## src/rtl/mem_port_arbiter_pkg.sv

```systemverilog
`default_nettype none
// ============================================================================
// Module   : mem_port_arbiter_pkg
// Purpose  : Shared types and encodings for the instruction/data memory port
//            arbiter: response tag encoding and the buffered data request.
// Ports    : none (package)
// Revision : 1.0 - initial release
// ============================================================================
package mem_port_arbiter_pkg;

    // Response routing tag stored per outstanding downstream read.
    typedef enum logic {
        TAG_I = 1'b0,
        TAG_D = 1'b1
    } tag_e;

    // One buffered data-port request.
    typedef struct packed {
        logic [31:0] addr;
        logic [3:0]  we;
        logic [31:0] wdata;
    } d_req_t;

    localparam int c_ADDR_W = 32;
    localparam int c_DATA_W = 32;

endpackage
`default_nettype wire

```

## src/rtl/mem_port_arbiter_resp_tag_fifo.sv

```systemverilog
`default_nettype none
// ============================================================================
// Module   : resp_tag_fifo
// Purpose  : Small in-order FIFO of response tags for outstanding downstream
//            reads. Full/empty come from the pointer wrap bits.
// Ports    : clk, rst (async, active-low)
//            push, push_data     - write side (ignored when full)
//            pop, pop_data       - read side, pop_data is the current head
//            full, empty         - status
// Revision : 1.0 - initial release
// ============================================================================
module resp_tag_fifo #(
    parameter int WIDTH = 1,
    parameter int DEPTH = 4
) (
    input  logic             clk,
    input  logic             rst,
    input  logic             push,
    input  logic [WIDTH-1:0] push_data,
    input  logic             pop,
    output logic [WIDTH-1:0] pop_data,
    output logic             full,
    output logic             empty
);

    localparam int c_AW = $clog2(DEPTH);

    logic [WIDTH-1:0] r_mem [DEPTH];
    logic [c_AW:0]    r_wr_ptr;
    logic [c_AW:0]    r_rd_ptr;
    logic             w_do_push;
    logic             w_do_pop;

    assign empty     = (r_wr_ptr == r_rd_ptr);
    assign full      = (r_wr_ptr[c_AW] != r_rd_ptr[c_AW]) &&
                       (r_wr_ptr[c_AW-1:0] == r_rd_ptr[c_AW-1:0]);
    assign w_do_push = push && !full;
    assign w_do_pop  = pop && !empty;
    assign pop_data  = r_mem[r_rd_ptr[c_AW-1:0]];

    // Storage carries no reset; only the pointers define validity.
    always_ff @(posedge clk) begin
        if (w_do_push) begin
            r_mem[r_wr_ptr[c_AW-1:0]] <= push_data;
        end
    end

    always_ff @(posedge clk or negedge rst) begin
        if (!rst) begin
            r_wr_ptr <= '0;
            r_rd_ptr <= '0;
        end else begin
            if (w_do_push) begin
                r_wr_ptr <= r_wr_ptr + 1'b1;
            end
            if (w_do_pop) begin
                r_rd_ptr <= r_rd_ptr + 1'b1;
            end
        end
    end

endmodule
`default_nettype wire

```

## src/rtl/mem_port_arbiter.sv

```systemverilog
`default_nettype none
// ============================================================================
// Module   : mem_port_arbiter
// Purpose  : Shares one single-port memory between the instruction-fetch port
//            (i_*) and the data port (d_*). One request buffer per port, data
//            priority with an anti-starvation limit for fetches, in-order tag
//            tracking so read responses return to the issuing port.
// Ports    : clk, rst (async, active-low)
//            i_addr/i_oe            -> fetch request;  i_rdata/i_valid <- data
//            d_addr/d_oe/d_we/d_wdata -> data request; d_ready, d_rdata/d_valid
//            m_req/m_addr/m_we/m_wdata/m_gnt  downstream request handshake
//            m_rdata/m_rvalid                 downstream in-order responses
// Revision : 1.0 - initial release
// ============================================================================
module mem_port_arbiter
    import mem_port_arbiter_pkg::*;
#(
    parameter int OUTST      = 4,
    parameter int STARVE_LIM = 3
) (
    input  logic        clk,
    input  logic        rst,
    input  logic [31:0] i_addr,
    input  logic        i_oe,
    output logic [31:0] i_rdata,
    output logic        i_valid,
    input  logic [31:0] d_addr,
    input  logic [3:0]  d_oe,
    input  logic [3:0]  d_we,
    input  logic [31:0] d_wdata,
    output logic        d_ready,
    output logic [31:0] d_rdata,
    output logic        d_valid,
    output logic        m_req,
    output logic [31:0] m_addr,
    output logic [3:0]  m_we,
    output logic [31:0] m_wdata,
    input  logic        m_gnt,
    input  logic [31:0] m_rdata,
    input  logic        m_rvalid
);

    localparam int              c_SW         = $clog2(STARVE_LIM + 1);
    localparam logic [c_SW-1:0] c_STARVE_MAX = c_SW'(STARVE_LIM);

    // Request buffers
    logic        r_i_full;
    logic [31:0] r_i_addr;
    logic        r_d_full;
    d_req_t      r_d;
    logic        r_d_ready_q;

    // Arbitration
    logic [c_SW-1:0] r_starve;
    logic            r_lock_valid;
    logic            r_lock_d;
    logic            w_d_req;
    logic            w_d_accept;
    logic            w_d_is_store;
    logic            w_i_cand;
    logic            w_d_cand;
    logic            w_force_i;
    logic            w_sel_i;
    logic            w_sel_d;
    logic            w_i_hs;
    logic            w_d_hs;

    // Tag FIFO
    logic w_fifo_push;
    logic w_fifo_pop;
    logic w_fifo_full;
    logic w_fifo_empty;
    logic w_push_tag;
    logic w_head_tag;

    // The low address bits never reach the memory.
    logic w_unused_addr_lsb;
    assign w_unused_addr_lsb = &{1'b0, r_d.addr[1:0]};

    assign w_d_req      = (|d_oe) || (|d_we);
    // The core samples d_ready one cycle ahead of presenting a request.
    assign w_d_accept   = w_d_req && r_d_ready_q;
    assign w_d_is_store = |r_d.we;

    // Reads need a free tag slot; stores produce no response so never wait.
    assign w_i_cand  = r_i_full && !w_fifo_full;
    assign w_d_cand  = r_d_full && (w_d_is_store || !w_fifo_full);
    assign w_force_i = r_i_full && (r_starve == c_STARVE_MAX);

    // A request left waiting for m_gnt keeps its port selected, so a newly
    // arriving data request cannot swap out the pending fetch mid-handshake.
    always_comb begin
        w_sel_i = 1'b0;
        w_sel_d = 1'b0;
        if (r_lock_valid) begin
            w_sel_d = r_lock_d;
            w_sel_i = !r_lock_d;
        end else if (w_i_cand && (!w_d_cand || w_force_i)) begin
            w_sel_i = 1'b1;
        end else if (w_d_cand) begin
            w_sel_d = 1'b1;
        end
    end

    assign w_i_hs  = w_sel_i && m_gnt;
    assign w_d_hs  = w_sel_d && m_gnt;
    assign d_ready = !r_d_full || w_d_hs;

    // Downstream request, driven straight from the selected buffer.
    always_comb begin
        m_req   = 1'b0;
        m_addr  = '0;
        m_we    = '0;
        m_wdata = '0;
        if (w_sel_d) begin
            m_req   = 1'b1;
            m_addr  = {r_d.addr[31:2], 2'b00};
            m_we    = r_d.we;
            m_wdata = r_d.wdata;
        end else if (w_sel_i) begin
            m_req   = 1'b1;
            m_addr  = r_i_addr;
        end
    end

    // Request capture. A capture in the same cycle as the grant refills the
    // buffer, so back-to-back requests issue without a bubble.
    always_ff @(posedge clk or negedge rst) begin
        if (!rst) begin
            r_i_full    <= 1'b0;
            r_i_addr    <= '0;
            r_d_full    <= 1'b0;
            r_d         <= '0;
            r_d_ready_q <= 1'b1;
        end else begin
            r_d_ready_q <= d_ready;
            if (i_oe) begin
                r_i_full <= 1'b1;
                r_i_addr <= i_addr;
            end else if (w_i_hs) begin
                r_i_full <= 1'b0;
            end
            if (w_d_accept) begin
                r_d_full    <= 1'b1;
                r_d.addr    <= d_addr;
                r_d.we      <= d_we;
                r_d.wdata   <= d_wdata;
            end else if (w_d_hs) begin
                r_d_full <= 1'b0;
            end
        end
    end

    // Starvation counter and grant lock.
    always_ff @(posedge clk or negedge rst) begin
        if (!rst) begin
            r_starve     <= '0;
            r_lock_valid <= 1'b0;
            r_lock_d     <= 1'b0;
        end else begin
            r_lock_valid <= m_req && !m_gnt;
            r_lock_d     <= w_sel_d;
            if (!r_i_full || w_i_hs) begin
                r_starve <= '0;
            end else if (w_d_hs && (r_starve != c_STARVE_MAX)) begin
                r_starve <= r_starve + 1'b1;
            end
        end
    end

    assign w_fifo_push = w_i_hs || (w_d_hs && !w_d_is_store);
    assign w_push_tag  = w_sel_d ? TAG_D : TAG_I;
    assign w_fifo_pop  = m_rvalid && !w_fifo_empty;

    resp_tag_fifo #(
        .WIDTH (1),
        .DEPTH (OUTST)
    ) u_tag_fifo (
        .clk       (clk),
        .rst       (rst),
        .push      (w_fifo_push),
        .push_data (w_push_tag),
        .pop       (w_fifo_pop),
        .pop_data  (w_head_tag),
        .full      (w_fifo_full),
        .empty     (w_fifo_empty)
    );

    // Responses route in the same cycle they arrive.
    assign i_valid = w_fifo_pop && (w_head_tag == TAG_I);
    assign d_valid = w_fifo_pop && (w_head_tag == TAG_D);
    assign i_rdata = i_valid ? m_rdata : '0;
    assign d_rdata = d_valid ? m_rdata : '0;

    a_d_protocol : assert property (@(posedge clk) disable iff (!rst)
        !(w_d_req && !r_d_ready_q))
        else $error("data request presented while not ready; dropped");

    a_rvalid_empty : assert property (@(posedge clk) disable iff (!rst)
        !(m_rvalid && w_fifo_empty))
        else $error("response with no outstanding read; ignored");

endmodule
`default_nettype wire

```

## config.mk

```make
export PLATFORM = ihp-sg13g2
export DESIGN_NAME = mem_port_arbiter
export DESIGN_NICKNAME = d
export VERILOG_FILES = /design/src/rtl/mem_port_arbiter_pkg.sv /design/src/rtl/mem_port_arbiter_resp_tag_fifo.sv /design/src/rtl/mem_port_arbiter.sv
export SDC_FILE = /design/constraint.sdc
export NUM_CORES = 1
export LEC_CHECK = 0
export ABC_AREA = 1
export BUFFER_PORTS_ARGS = -buffer_cell sg13g2_buf_2
export CAP_MARGIN = 30
export CORE_ASPECT_RATIO = 0.5
export CORE_MARGIN = 30
export CORE_UTILIZATION = 49
export CTS_CLUSTER_SIZE = 4
export DETAILED_ROUTE_END_ITERATION = 8
export GPL_ROUTABILITY_DRIVEN = 0
export GPL_TIMING_DRIVEN = 0
export HOLD_SLACK_MARGIN = 0.03
export PLACE_DENSITY = 0.83
export SLEW_MARGIN = 20
export SYNTH_ARGS = -nofsm -noshare
export SYNTH_HDL_FRONTEND = slang
export SYNTH_SLANG_ARGS = --single-unit
```

## constraint.sdc

```tcl
create_clock -name clk -period 1.5 [get_ports clk]
set_input_delay 0.375 -clock clk [delete_from_list [all_inputs] [get_ports clk]]
set_output_delay 0.375 -clock clk [all_outputs]
set_load 0.01 [all_outputs]
```

==> flow_summary.toml, run 1 <==
[setup_path]
worstSetupPathType = "reg2out"
cpMaxStageDelayCell = "dfrbpq_1"
arrival_ns = 1.77
start_kind = "register"
cp.required_ns = 1.12
path_max_fanout = 8
cp-end-kind = "output pin"
cpMostUsedCell = "nand2_2"
critPathMaxStageDelay_ns = 0.17
crit_chain = "inv_1, nand2_1, nor3_2, nand3_1, nand2_2, nand2_2, nand2_2, buf_8, buf_16, inv_16, buf_16, buf_16, nand2_2, o21ai_1, buf_2"

[route]
drtPass1Iterations = 4
dr.first_iter.drc_count = 683
drtAntennaViolNets = 0
routed-wl-metal4_um = 3930
via_per_inst = 6.25
drt-wirelength-per-cell_um = 37.8
vias = 6522
metal2_length_um = 22600
wl_metal3_um = 12800
drc = 0
wl_um = 39500

[floorplanning]
row_count = 26
design.core.area_sq_um = 19900
start_util = 0.508
tap_cells = 0
die_h_um = 162
ios = 277
die_area_sq_um = 42500
fp.dieW_um = 263

[timing]
drv_fanout = 1
worstMarginPinSlew_ns = 0.315
max_freq_mhz = 466
hold_violations = 0
slew_headroom = 0.874
holdWs_ns = 0.177
clock_skew_ns = 0.00581
period_needed_ns = 2.14
rsz0062_at_grt = "yes"
maxSlewViolCount = 0
fin_ws_ns = -0.644
setup_violations = 143
period_share = 1.43

[layout]
n_antenna_cell = 0
drive_gt1_frac = 0.487
multi_input_area_sq_um = 4130
regArea_sq_um = 5640
final_cells = 1044
final_area_sq_um = 16700
n_fill_cell = 611
syn_to_final_growth_pct = 64.6
nNetsFinal = 1174

[place]
dpl_cell_area_sq_um = 13000
hpwl_um = 25800
placed_cells = 928
portBuffers = 273

[run]
maxCapViolCount = 0

[clock_network]
clk_pin_slew_ns = 0.02
clk_latency_ns = 0.36
clock_sinks = 115
cts_buffer_depth = 3
cts_max_level = 5
cts-root-buf = "buf_8"
cts_tree = "done"
cts_buffers = 49

[yosys]
ys_seq_elements = 115
avgSynthCellArea_sq_um = 16.8
ys_seq_area_frac = 0.557
syn_inst = 601
yosysUniqueCellTypes = 25
syn-cell-area_sq_um = 10100
ys_warn_count = 1

[pwr]
p_leak_nw = 412
power_mw = 19.9
power_density_nw_per_um2 = 1190
peakVddDrop_uv = 24500

[global_route]
grt_max_degree = 17
grt_usage = 0.111
antenna_found_initial = 0
grt_pass1_vias = 6237
grt_pass1_wl_um = 52400
grt_overflow = 0

[min_path]
hold_class = "in2reg"

[status]
outcome = "complete, but fails checks"
violations = "fanout limit, setup timing"
==> per-layer routing <==
metal   up-vias  GRT usage  share of wire
Metal1     2871          -              -
Metal2     3173      0.314           0.57
Metal3      457      0.133           0.32
Metal4       21     0.0175          0.099
Metal5        -          0         0.0028
==> worst max-delay path: cells and delay by family, from the launching register on <==
family	cells	cell delay, ns
AOI/OAI and AO/OA	1	0.09
buffers and inverters	7	0.51
DFF	1	0.17
and+or+nand+nor	7	0.61
==> final timing paths <==
kind / end / cells after the start / slack [ns] / startpoint
max: m_addr[30] / 15 / -0.64 / r_d[33]$_DFFE_PN0P_
min: r_i_addr[5]$_DFFE_PN0P_ / 3 / 0.18 / i_addr[5]
max reg2reg: u_tag_fifo.r_mem[3]$_DFFE_PP_ / 15 / -0.13 / u_tag_fifo.r_rd_ptr[0]$_DFFE_PN0P_
min reg2reg: r_i_addr[16]$_DFFE_PN0P_ / 2 / 0.30 / r_i_addr[16]$_DFFE_PN0P_
max in group asynchronous: r_d[2]$_DFFE_PN0P_ / 5 / 0.30 / rst
min in group asynchronous: u_tag_fifo.r_wr_ptr[1]$_DFFE_PN0P_ / 3 / 0.51 / rst
==> through the flow <==
step                 util  worst slack (ns)  setup TNS (ns)
finish              0.837            -0.644          -67.69
global route        0.837            -0.714          -79.50
CTS                 0.795            -0.526          -57.22
detailed placement  0.652            -0.637          -43.41
global placement    0.634            -0.472          -60.05
floorplan               -            0.0572               0
==> kinds of logic after synthesis <==
family          after synthesis  share of synthesized area
compound gates               77                     0.0703
simple gates                222                      0.172
xor+xnor                      8                     0.0115
buf+inv                     115                     0.0762
flops                       115                      0.557
mux                          63                      0.113
other cells                   1                   0.000717
==> Yosys cell counts <==
| cell | number | area, sq um |
|---|---|---|
| nand2b_1 | 3 | 27.2 |
| nor2_2 | 1 | 10.9 |
| inv_1 | 79 | 430 |
| nand3_1 | 5 | 45.4 |
| nor2_1 | 77 | 559 |
| tiehi | 1 | 7.26 |
| buf_4 | 6 | 87.1 |
| inv_4 | 1 | 10.9 |
| nand2_1 | 86 | 624 |
| buf_8 | 1 | 23.6 |
| xnor2_1 | 4 | 58.1 |
| nor4_1 | 2 | 21.8 |
| o21ai_1 | 68 | 617 |
| a21oi_1 | 6 | 54.4 |
| mux2_1 | 63 | 1140 |
| nand4_1 | 5 | 54.4 |
| nand2_2 | 3 | 32.7 |
| buf_2 | 9 | 81.6 |
| xor2_1 | 4 | 58.1 |
| dfrbpq_1 | 115 | 5630 |
| a21o_1 | 2 | 25.4 |
| buf_1 | 19 | 138 |
| a21oi_2 | 1 | 14.5 |
| nor3_1 | 3 | 27.2 |
| nor2b_1 | 37 | 336 |
==> flip-flops by register name, summed over array words and instances, names as in the netlist <==
name,flops
r_starve,2
r_d_full,1
u_tag_fifo.r_mem,4
r_i_full,1
u_tag_fifo.r_wr_ptr,3
r_lock_d,1
r_d_ready_q,1
u_tag_fifo.r_rd_ptr,3
r_lock_valid,1
r_i_addr,32
r_d,66
==> cell usage in the layout, fill, tap and decap left out <==
cell | Yosys | layout
buf_2 | 9 | 277
dfrbpq_1 | 115 | 109
inv_1 | 79 | 86
buf_1 | 19 | 84
nor2_2 | 1 | 68
o21ai_1 | 68 | 68
mux2_1 | 63 | 63
buf_8 | 1 | 60
nand2_1 | 86 | 54
buf_16 | 0 | 38
nand2_2 | 3 | 35
nor2b_1 | 37 | 28
nor2_1 | 77 | 10
nor2b_2 | 0 | 9
dfrbpq_2 | 0 | 6
nand3_1 | 5 | 5
nand4_1 | 5 | 5
xor2_1 | 4 | 4
a21oi_1 | 6 | 4
xnor2_1 | 4 | 4
tiehi | 1 | 4
inv_2 | 0 | 3
a21oi_2 | 1 | 3
inv_4 | 1 | 3
nand2b_1 | 3 | 3
buf_4 | 6 | 3
nor3_2 | 0 | 2
a21o_1 | 2 | 2
nor4_1 | 2 | 2
inv_16 | 0 | 1
nor3_1 | 3 | 1
==> cell type report <==
cell class                 instances  share of cell area
clock buffer                      49              0.0903
clock inverter                    13             0.00425
buffer                            30              0.0338
inverter                          80              0.0292
tie                                4             0.00174
timing repair buffer             383               0.254
multi-input combinational        370               0.248
sequential                       115               0.339
==> power breakdown <==
| part | switching (mW) | total, mW | internal (mW) |
|---|---|---|---|
| Sequential | 0.483 | 6.20 | 5.72 |
| Clock | 1.33 | 4.51 | 3.18 |
| Combinational | 4.20 | 9.19 | 5.00 |
==> repair_timing <==
item                       4_1_cts  5_1_grt
resized for setup              153      111
setup endpoints to repair      138      146
hold buffers                     0        0
pin swaps                       10       16
setup buffers                   44       24
hold endpoints to repair         0        0
(Power assumes the default switching activity.)
==> inputs of run 2 (changes only) <==
- CAP_MARGIN: 30 -> default
- MAX_ROUTING_LAYER: default -> Metal4
==> run 2 against run 1 <==
  * The run still ends with fanout limit, setup timing unresolved
  * Sequential cell count unchanged
  * Utilization is 1.8 points lower
  * Clock power hardly changed
  * Final cell count shrank 0.57%
  * Power down 1.8%
  * Clock skew grew 0.0064 ns
  * Combinational power down 4.4%
  * Register-to-register slack got worse by 0.08 ns
  * Largest cell class unchanged
  * Critical endpoint unchanged
  * Routed wire length increased by 2.1%
  * Non-clock buffer count down 6
  * Cell area down 2.2%
==> flow_summary.toml, run 2 (synthesis gave the netlist of run 1 again) <==
[place]
portBuffers = 273
hpwl_um = 25800
place_ws_ns = -0.637
dpl_cell_area_sq_um = 13000
placed_cells = 928

[setup_path]
crit_chain = "xor2_1, nor2_2, buf_1, nand3_1, nand2_2, nand2_2, nand2_2, buf_8, buf_16, inv_16, buf_16, buf_16, nand2_2, o21ai_1, buf_2"
path_max_fanout = 8
cpMaxStageDelayCell = "dfrbpq_2"
arrival_ns = 1.86
cp-end-kind = "output pin"
cpMostUsedCell = "nand2_2"
r2r_setup_slack_ns = -0.21
critPathBufInv = 7
worstSetupPathType = "reg2out"
start_kind = "register"
cp.required_ns = 1.12
critPathMaxStageDelay_ns = 0.19
critPathTopFamily = "simple AND/OR/NAND/NOR gates"

[clock_network]
cts_tree = "done"
cts_buffers = 49
clk_latency_ns = 0.37
cts_buffer_depth = 3
cts-root-buf = "buf_8"
cts_max_level = 5
hold_buffers = 0
clock_sinks = 115
clk_pin_slew_ns = 0.02

[run]
maxCapViolCount = 0

[timing]
period_share = 1.49
fin_ws_ns = -0.739
clock_skew_ns = 0.0122
worstMarginPinSlew_ns = 0.318
maxSlewViolCount = 0
slew_headroom = 0.873
tns_ns = -80.49
drv_fanout = 1
rsz0062_at_grt = "yes"
period_needed_ns = 2.24
setup_violations = 144
holdWs_ns = 0.172
max_freq_mhz = 447
hold_violations = 0

[layout]
layout_common_cells = "277 x buf_2, 109 x dfrbpq_1, 86 x inv_1"
fin_util = 0.819
final_cells = 1038
n_antenna_cell = 0
drive_gt1_frac = 0.460
syn_to_final_growth_pct = 61.0
final_area_sq_um = 16300
nNetsFinal = 1168
regArea_sq_um = 5640
final_common_cell = "buf_2"
multi_input_area_sq_um = 4040
largest_reg_flops = 66
n_fill_cell = 657
regMostFlops = "r_d"

[route]
drtAntennaViolNets = 0
vias = 6492
dr.first_iter.drc_count = 719
drt-wirelength-per-cell_um = 38.9
wl_metal3_um = 13400
drtPass1Iterations = 6
drc = 0
metal2_length_um = 22300
routed-wl-metal4_um = 4610
via_per_inst = 6.25
wl_um = 40400

[pwr]
seq_power_share = 0.318
switching_share = 0.307
power_mw = 19.5
power_frac_comb = 0.450
peakVddDrop_uv = 25400
intPower_mw = 13.5
p_clk_frac = 0.232
power.switching_mw = 5.99
power_density_nw_per_um2 = 1200
p_leak_nw = 421

[min_path]
hold_class = "in2reg"

[global_route]
antenna_found_initial = 0
grt_overflow = 0
grt_pass1_vias = 6269
grt_usage = 0.153
grt_max_degree = 17
grt_pass1_wl_um = 52600

[floorplanning]
start_util = 0.508
die_h_um = 162
tap_cells = 0
ios = 277
die_area_sq_um = 42500
design.core.area_sq_um = 19900
fp.dieW_um = 263
row_count = 26

[status]
violations = "fanout limit, setup timing"
outcome = "complete, but fails checks"
run 2: changes by cell type in the layout (fill, tap and decap cells not counted):
| cell | previous run | this run |
|---|---|---|
| buf_16 | 38 | 32 |
| nor2_2 | 68 | 43 |
| nor2_1 | 10 | 35 |
run 2: power groups by stage:
stage / combinational [mW] / clock (mW) / sequential [mW]
after floorplan: 3.15 / 0 / 5.97
after global placement: 5.39 / 0 / 6.08
after detailed placement: 5.75 / 0 / 6.10
after CTS: 7.65 / 4.45 / 6.12
after global routing: 9.24 / 4.67 / 6.28
final: 8.79 / 4.53 / 6.22
run 2: worst reg2reg max path: cells and delay by family, from the launching register on:
family	cells	stage delay, ns
xor gates and xnor gates	1	0.16
buffers and inverters	5	0.43
and+or+nand+nor	8	0.81
DFF	1	0.20
run 2: area by class of cell:
type,instances,area share
tie cells,4,0.00178
clock inverters,13,0.00434
plain buffers,30,0.0318
inverters,80,0.0298
flip-flops and latches,115,0.346
clock buffers,49,0.0923
repair buffers,377,0.246
multi-input cells,370,0.248
run 2: repair_timing:
item | in CTS | in global routing
gates resized for setup | 153 | 69
endpoints found under the setup margin | 138 | 146
pin swaps | 10 | 16
setup buffers | 44 | 17
run 2: final timing paths:
| check | start | end | cells past startpoint |
|---|---|---|---|
| max | u_tag_fifo.r_rd_ptr[0]$_DFFE_PN0P_ | m_addr[30] | 15 |
| min | i_addr[4] | r_i_addr[4]$_DFFE_PN0P_ | 3 |
| max reg2reg | u_tag_fifo.r_rd_ptr[0]$_DFFE_PN0P_ | u_tag_fifo.r_mem[2]$_DFFE_PP_ | 14 |
| min reg2reg | r_i_addr[12]$_DFFE_PN0P_ | r_i_addr[12]$_DFFE_PN0P_ | 2 |
| max in group asynchronous | rst | r_d[63]$_DFFE_PN0P_ | 5 |
| min in group asynchronous | rst | u_tag_fifo.r_wr_ptr[1]$_DFFE_PN0P_ | 3 |
run 2: metal layers:
| layer | GRT usage | part of all wire | vias up |
|---|---|---|---|
| Metal5 | - | 0 | - |
| Metal4 | 0.0166 | 0.11 | 0 |
| Metal3 | 0.135 | 0.33 | 492 |
| Metal2 | 0.311 | 0.55 | 3144 |
| Metal1 | - | - | 2856 |
==> inputs of run 3 (changes only) <==
- HOLD_SLACK_MARGIN: 0.03 -> default
- PLACE_DENSITY: 0.83 -> default
- PLACE_DENSITY_LB_ADDON: default -> 0.3
==> run 3 against run 2 <==
  * The run still ends with fanout limit, setup timing unresolved
  * Final cell count about the same
  * Cell area decreased by 0.75%
  * Sequential power is 1% lower
  * Global-route usage is 1.8 points lower
  * Critical path depth shrank 3
  * Sequential cell count unchanged
  * Combinational power is 6.0% lower
  * Clock power fell by 1%
  * Clock skew decreased by 0.0067 ns
  * Sequential share of layout area is 0.24 points higher
  * First-iteration DRC count decreased by 41%
  * Utilization shrank 0.61 points
  * Largest cell class unchanged
  * Largest power group unchanged
==> flow_summary.toml, run 3 (synthesis gave the netlist of run 1 again) <==
[layout]
final_area_sq_um = 16200
n_fill_cell = 742
final_common_cell = "buf_2"
nNetsFinal = 1167
n_antenna_cell = 0
layout_common_cells = "285 x buf_2, 111 x dfrbpq_1, 87 x inv_1"
syn_to_final_growth_pct = 59.8
fin_util = 0.813
final_cells = 1037
largest_reg_flops = 66
regMostFlops = "r_d"
drive_gt1_frac = 0.460

[global_route]
grt_overflow = 0
grt_max_degree = 17
antenna_found_initial = 0
metal2_usage = 0.278
grt_usage = 0.135
grt_use_metal3 = 0.127
grt_pass1_vias = 5801
grtUsagemetal4 = 0.00213
busiest_layer = "Metal2"
grt_pass1_wl_um = 46300

[floorplanning]
die_h_um = 162
row_count = 26
fp.dieW_um = 263
ios = 277
design.core.area_sq_um = 19900
start_util = 0.508
tap_cells = 0
die_area_sq_um = 42500

[place]
hpwl_um = 25200
dpl_cell_area_sq_um = 13000
place_ws_ns = -0.633
placed_cells = 928
portBuffers = 273

[clock_network]
hold_buffers = 0
clk_pin_slew_ns = 0.02
cts_buffers = 49
cts_tree = "done"
cts_buffer_depth = 3
cts-root-buf = "buf_8"
clock_sinks = 115
cts_max_level = 5
clk_latency_ns = 0.36

[timing]
max_freq_mhz = 494
worstMarginPinSlew_ns = 0.285
clock_skew_ns = 0.00546
period_share = 1.35
drv_fanout = 1
maxSlewViolCount = 0
rsz0062_at_grt = "yes"
setup_violations = 140
slew_headroom = 0.886
period_needed_ns = 2.02
fin_ws_ns = -0.524
hold_violations = 0
tns_ns = -59.88
holdWs_ns = 0.177

[pwr]
power_density_nw_per_um2 = 1170
seq_power_share = 0.325
power_frac_comb = 0.437
switching_share = 0.290
p_leak_nw = 409
peakVddDrop_uv = 23100
power.switching_mw = 5.47
power_mw = 18.9
p_clk_frac = 0.237
intPower_mw = 13.4

[run]
maxCapViolCount = 0

[setup_path]
reg2reg_from = "u_tag_fifo.r_rd_ptr[0]$_DFFE_PN0P_"
cp.required_ns = 1.12
crit_start = "u_tag_fifo.r_rd_ptr[0]$_DFFE_PN0P_"
arrival_ns = 1.65
path_max_fanout = 4
reg2reg_to = "r_d_full$_DFFE_PN0P_"
start_kind = "register"
worstSetupPathType = "reg2out"
cp-end-kind = "output pin"
r2r_setup_slack_ns = -0.15
r2r_cells = 18
cp-endpoint = "d_valid"

[status]
violations = "fanout limit, setup timing"
outcome = "complete, but fails checks"

[route]
dr.first_iter.drc_count = 422
drt-wirelength-per-cell_um = 32.0
drtPass1Iterations = 4
wl_um = 33200
via_per_inst = 5.48
vias = 5685
drc = 0
drtAntennaViolNets = 0

[min_path]
hold_class = "in2reg"
## run 3: changes by cell type in the layout (fill, tap and decap cells not counted), sizes merged
cell,previous run,this run
buf,456,455
## run 3: area by class of cell
| type | count | area (sq um) | share of cell area |
|---|---|---|---|
| Clock buffer | 49 | 1500 | 0.0930 |
| Sequential cell | 115 | 5640 | 0.349 |
| Buffer | 30 | 499 | 0.0308 |
| Clock inverter | 13 | 70.8 | 0.00437 |
| Multi-Input combinational cell | 370 | 4040 | 0.249 |
| Timing Repair Buffer | 376 | 3920 | 0.242 |
| Tie cell | 4 | 29.0 | 0.00179 |
| Inverter | 80 | 477 | 0.0295 |
## run 3: layer usage
metal   wire length (um)  up-vias
Metal1                 -     2845
Metal2             20100     2661
Metal3             11700      179
Metal4              1410        0
Metal5                 0        -
## run 3: what timing repair did
action,4_1_cts,5_1_grt
setup buffers,57,27
gates resized for setup,105,113
pin swaps,7,9
endpoints found under the setup margin,138,146
## run 3: critical path, stage by stage, from the launching register on
cell	delay (ns)
dfrbpq_2	0.20
xor2_1	0.13
nor2_2	0.11
buf_2	0.10
inv_2	0.03
o21ai_1	0.18
nor2_2	0.10
buf_1	0.08
buf_1	0.07
buf_1	0.07
buf_1	0.06
buf_1	0.06
buf_2	0.09
## run 3: worst min path at each step
stage,start,endpoint,slack [ns],cells after the start
after global routing,i_addr[8],r_i_addr[8]$_DFFE_PN0P_,0.16,3
after global placement,u_tag_fifo.r_mem[3]$_DFFE_PP_,u_tag_fifo.r_mem[3]$_DFFE_PP_,0.28,2
after detailed placement,u_tag_fifo.r_mem[3]$_DFFE_PP_,u_tag_fifo.r_mem[3]$_DFFE_PP_,0.28,2
final,i_addr[8],r_i_addr[8]$_DFFE_PN0P_,0.18,3
after CTS,i_addr[8],r_i_addr[8]$_DFFE_PN0P_,0.16,3
after floorplan,u_tag_fifo.r_mem[1]$_DFFE_PP_,u_tag_fifo.r_mem[1]$_DFFE_PP_,0.27,2
## run 3: power groups by stage
| stage | clock (mW) | sequential [mW] | combinational, mW |
|---|---|---|---|
| floorplan | 0 | 5.97 | 3.15 |
| global placement | 0 | 6.07 | 5.41 |
| detailed placement | 0 | 6.09 | 5.75 |
| CTS | 4.47 | 6.11 | 7.30 |
| global route | 4.63 | 6.23 | 8.78 |
| finish | 4.48 | 6.14 | 8.26 |
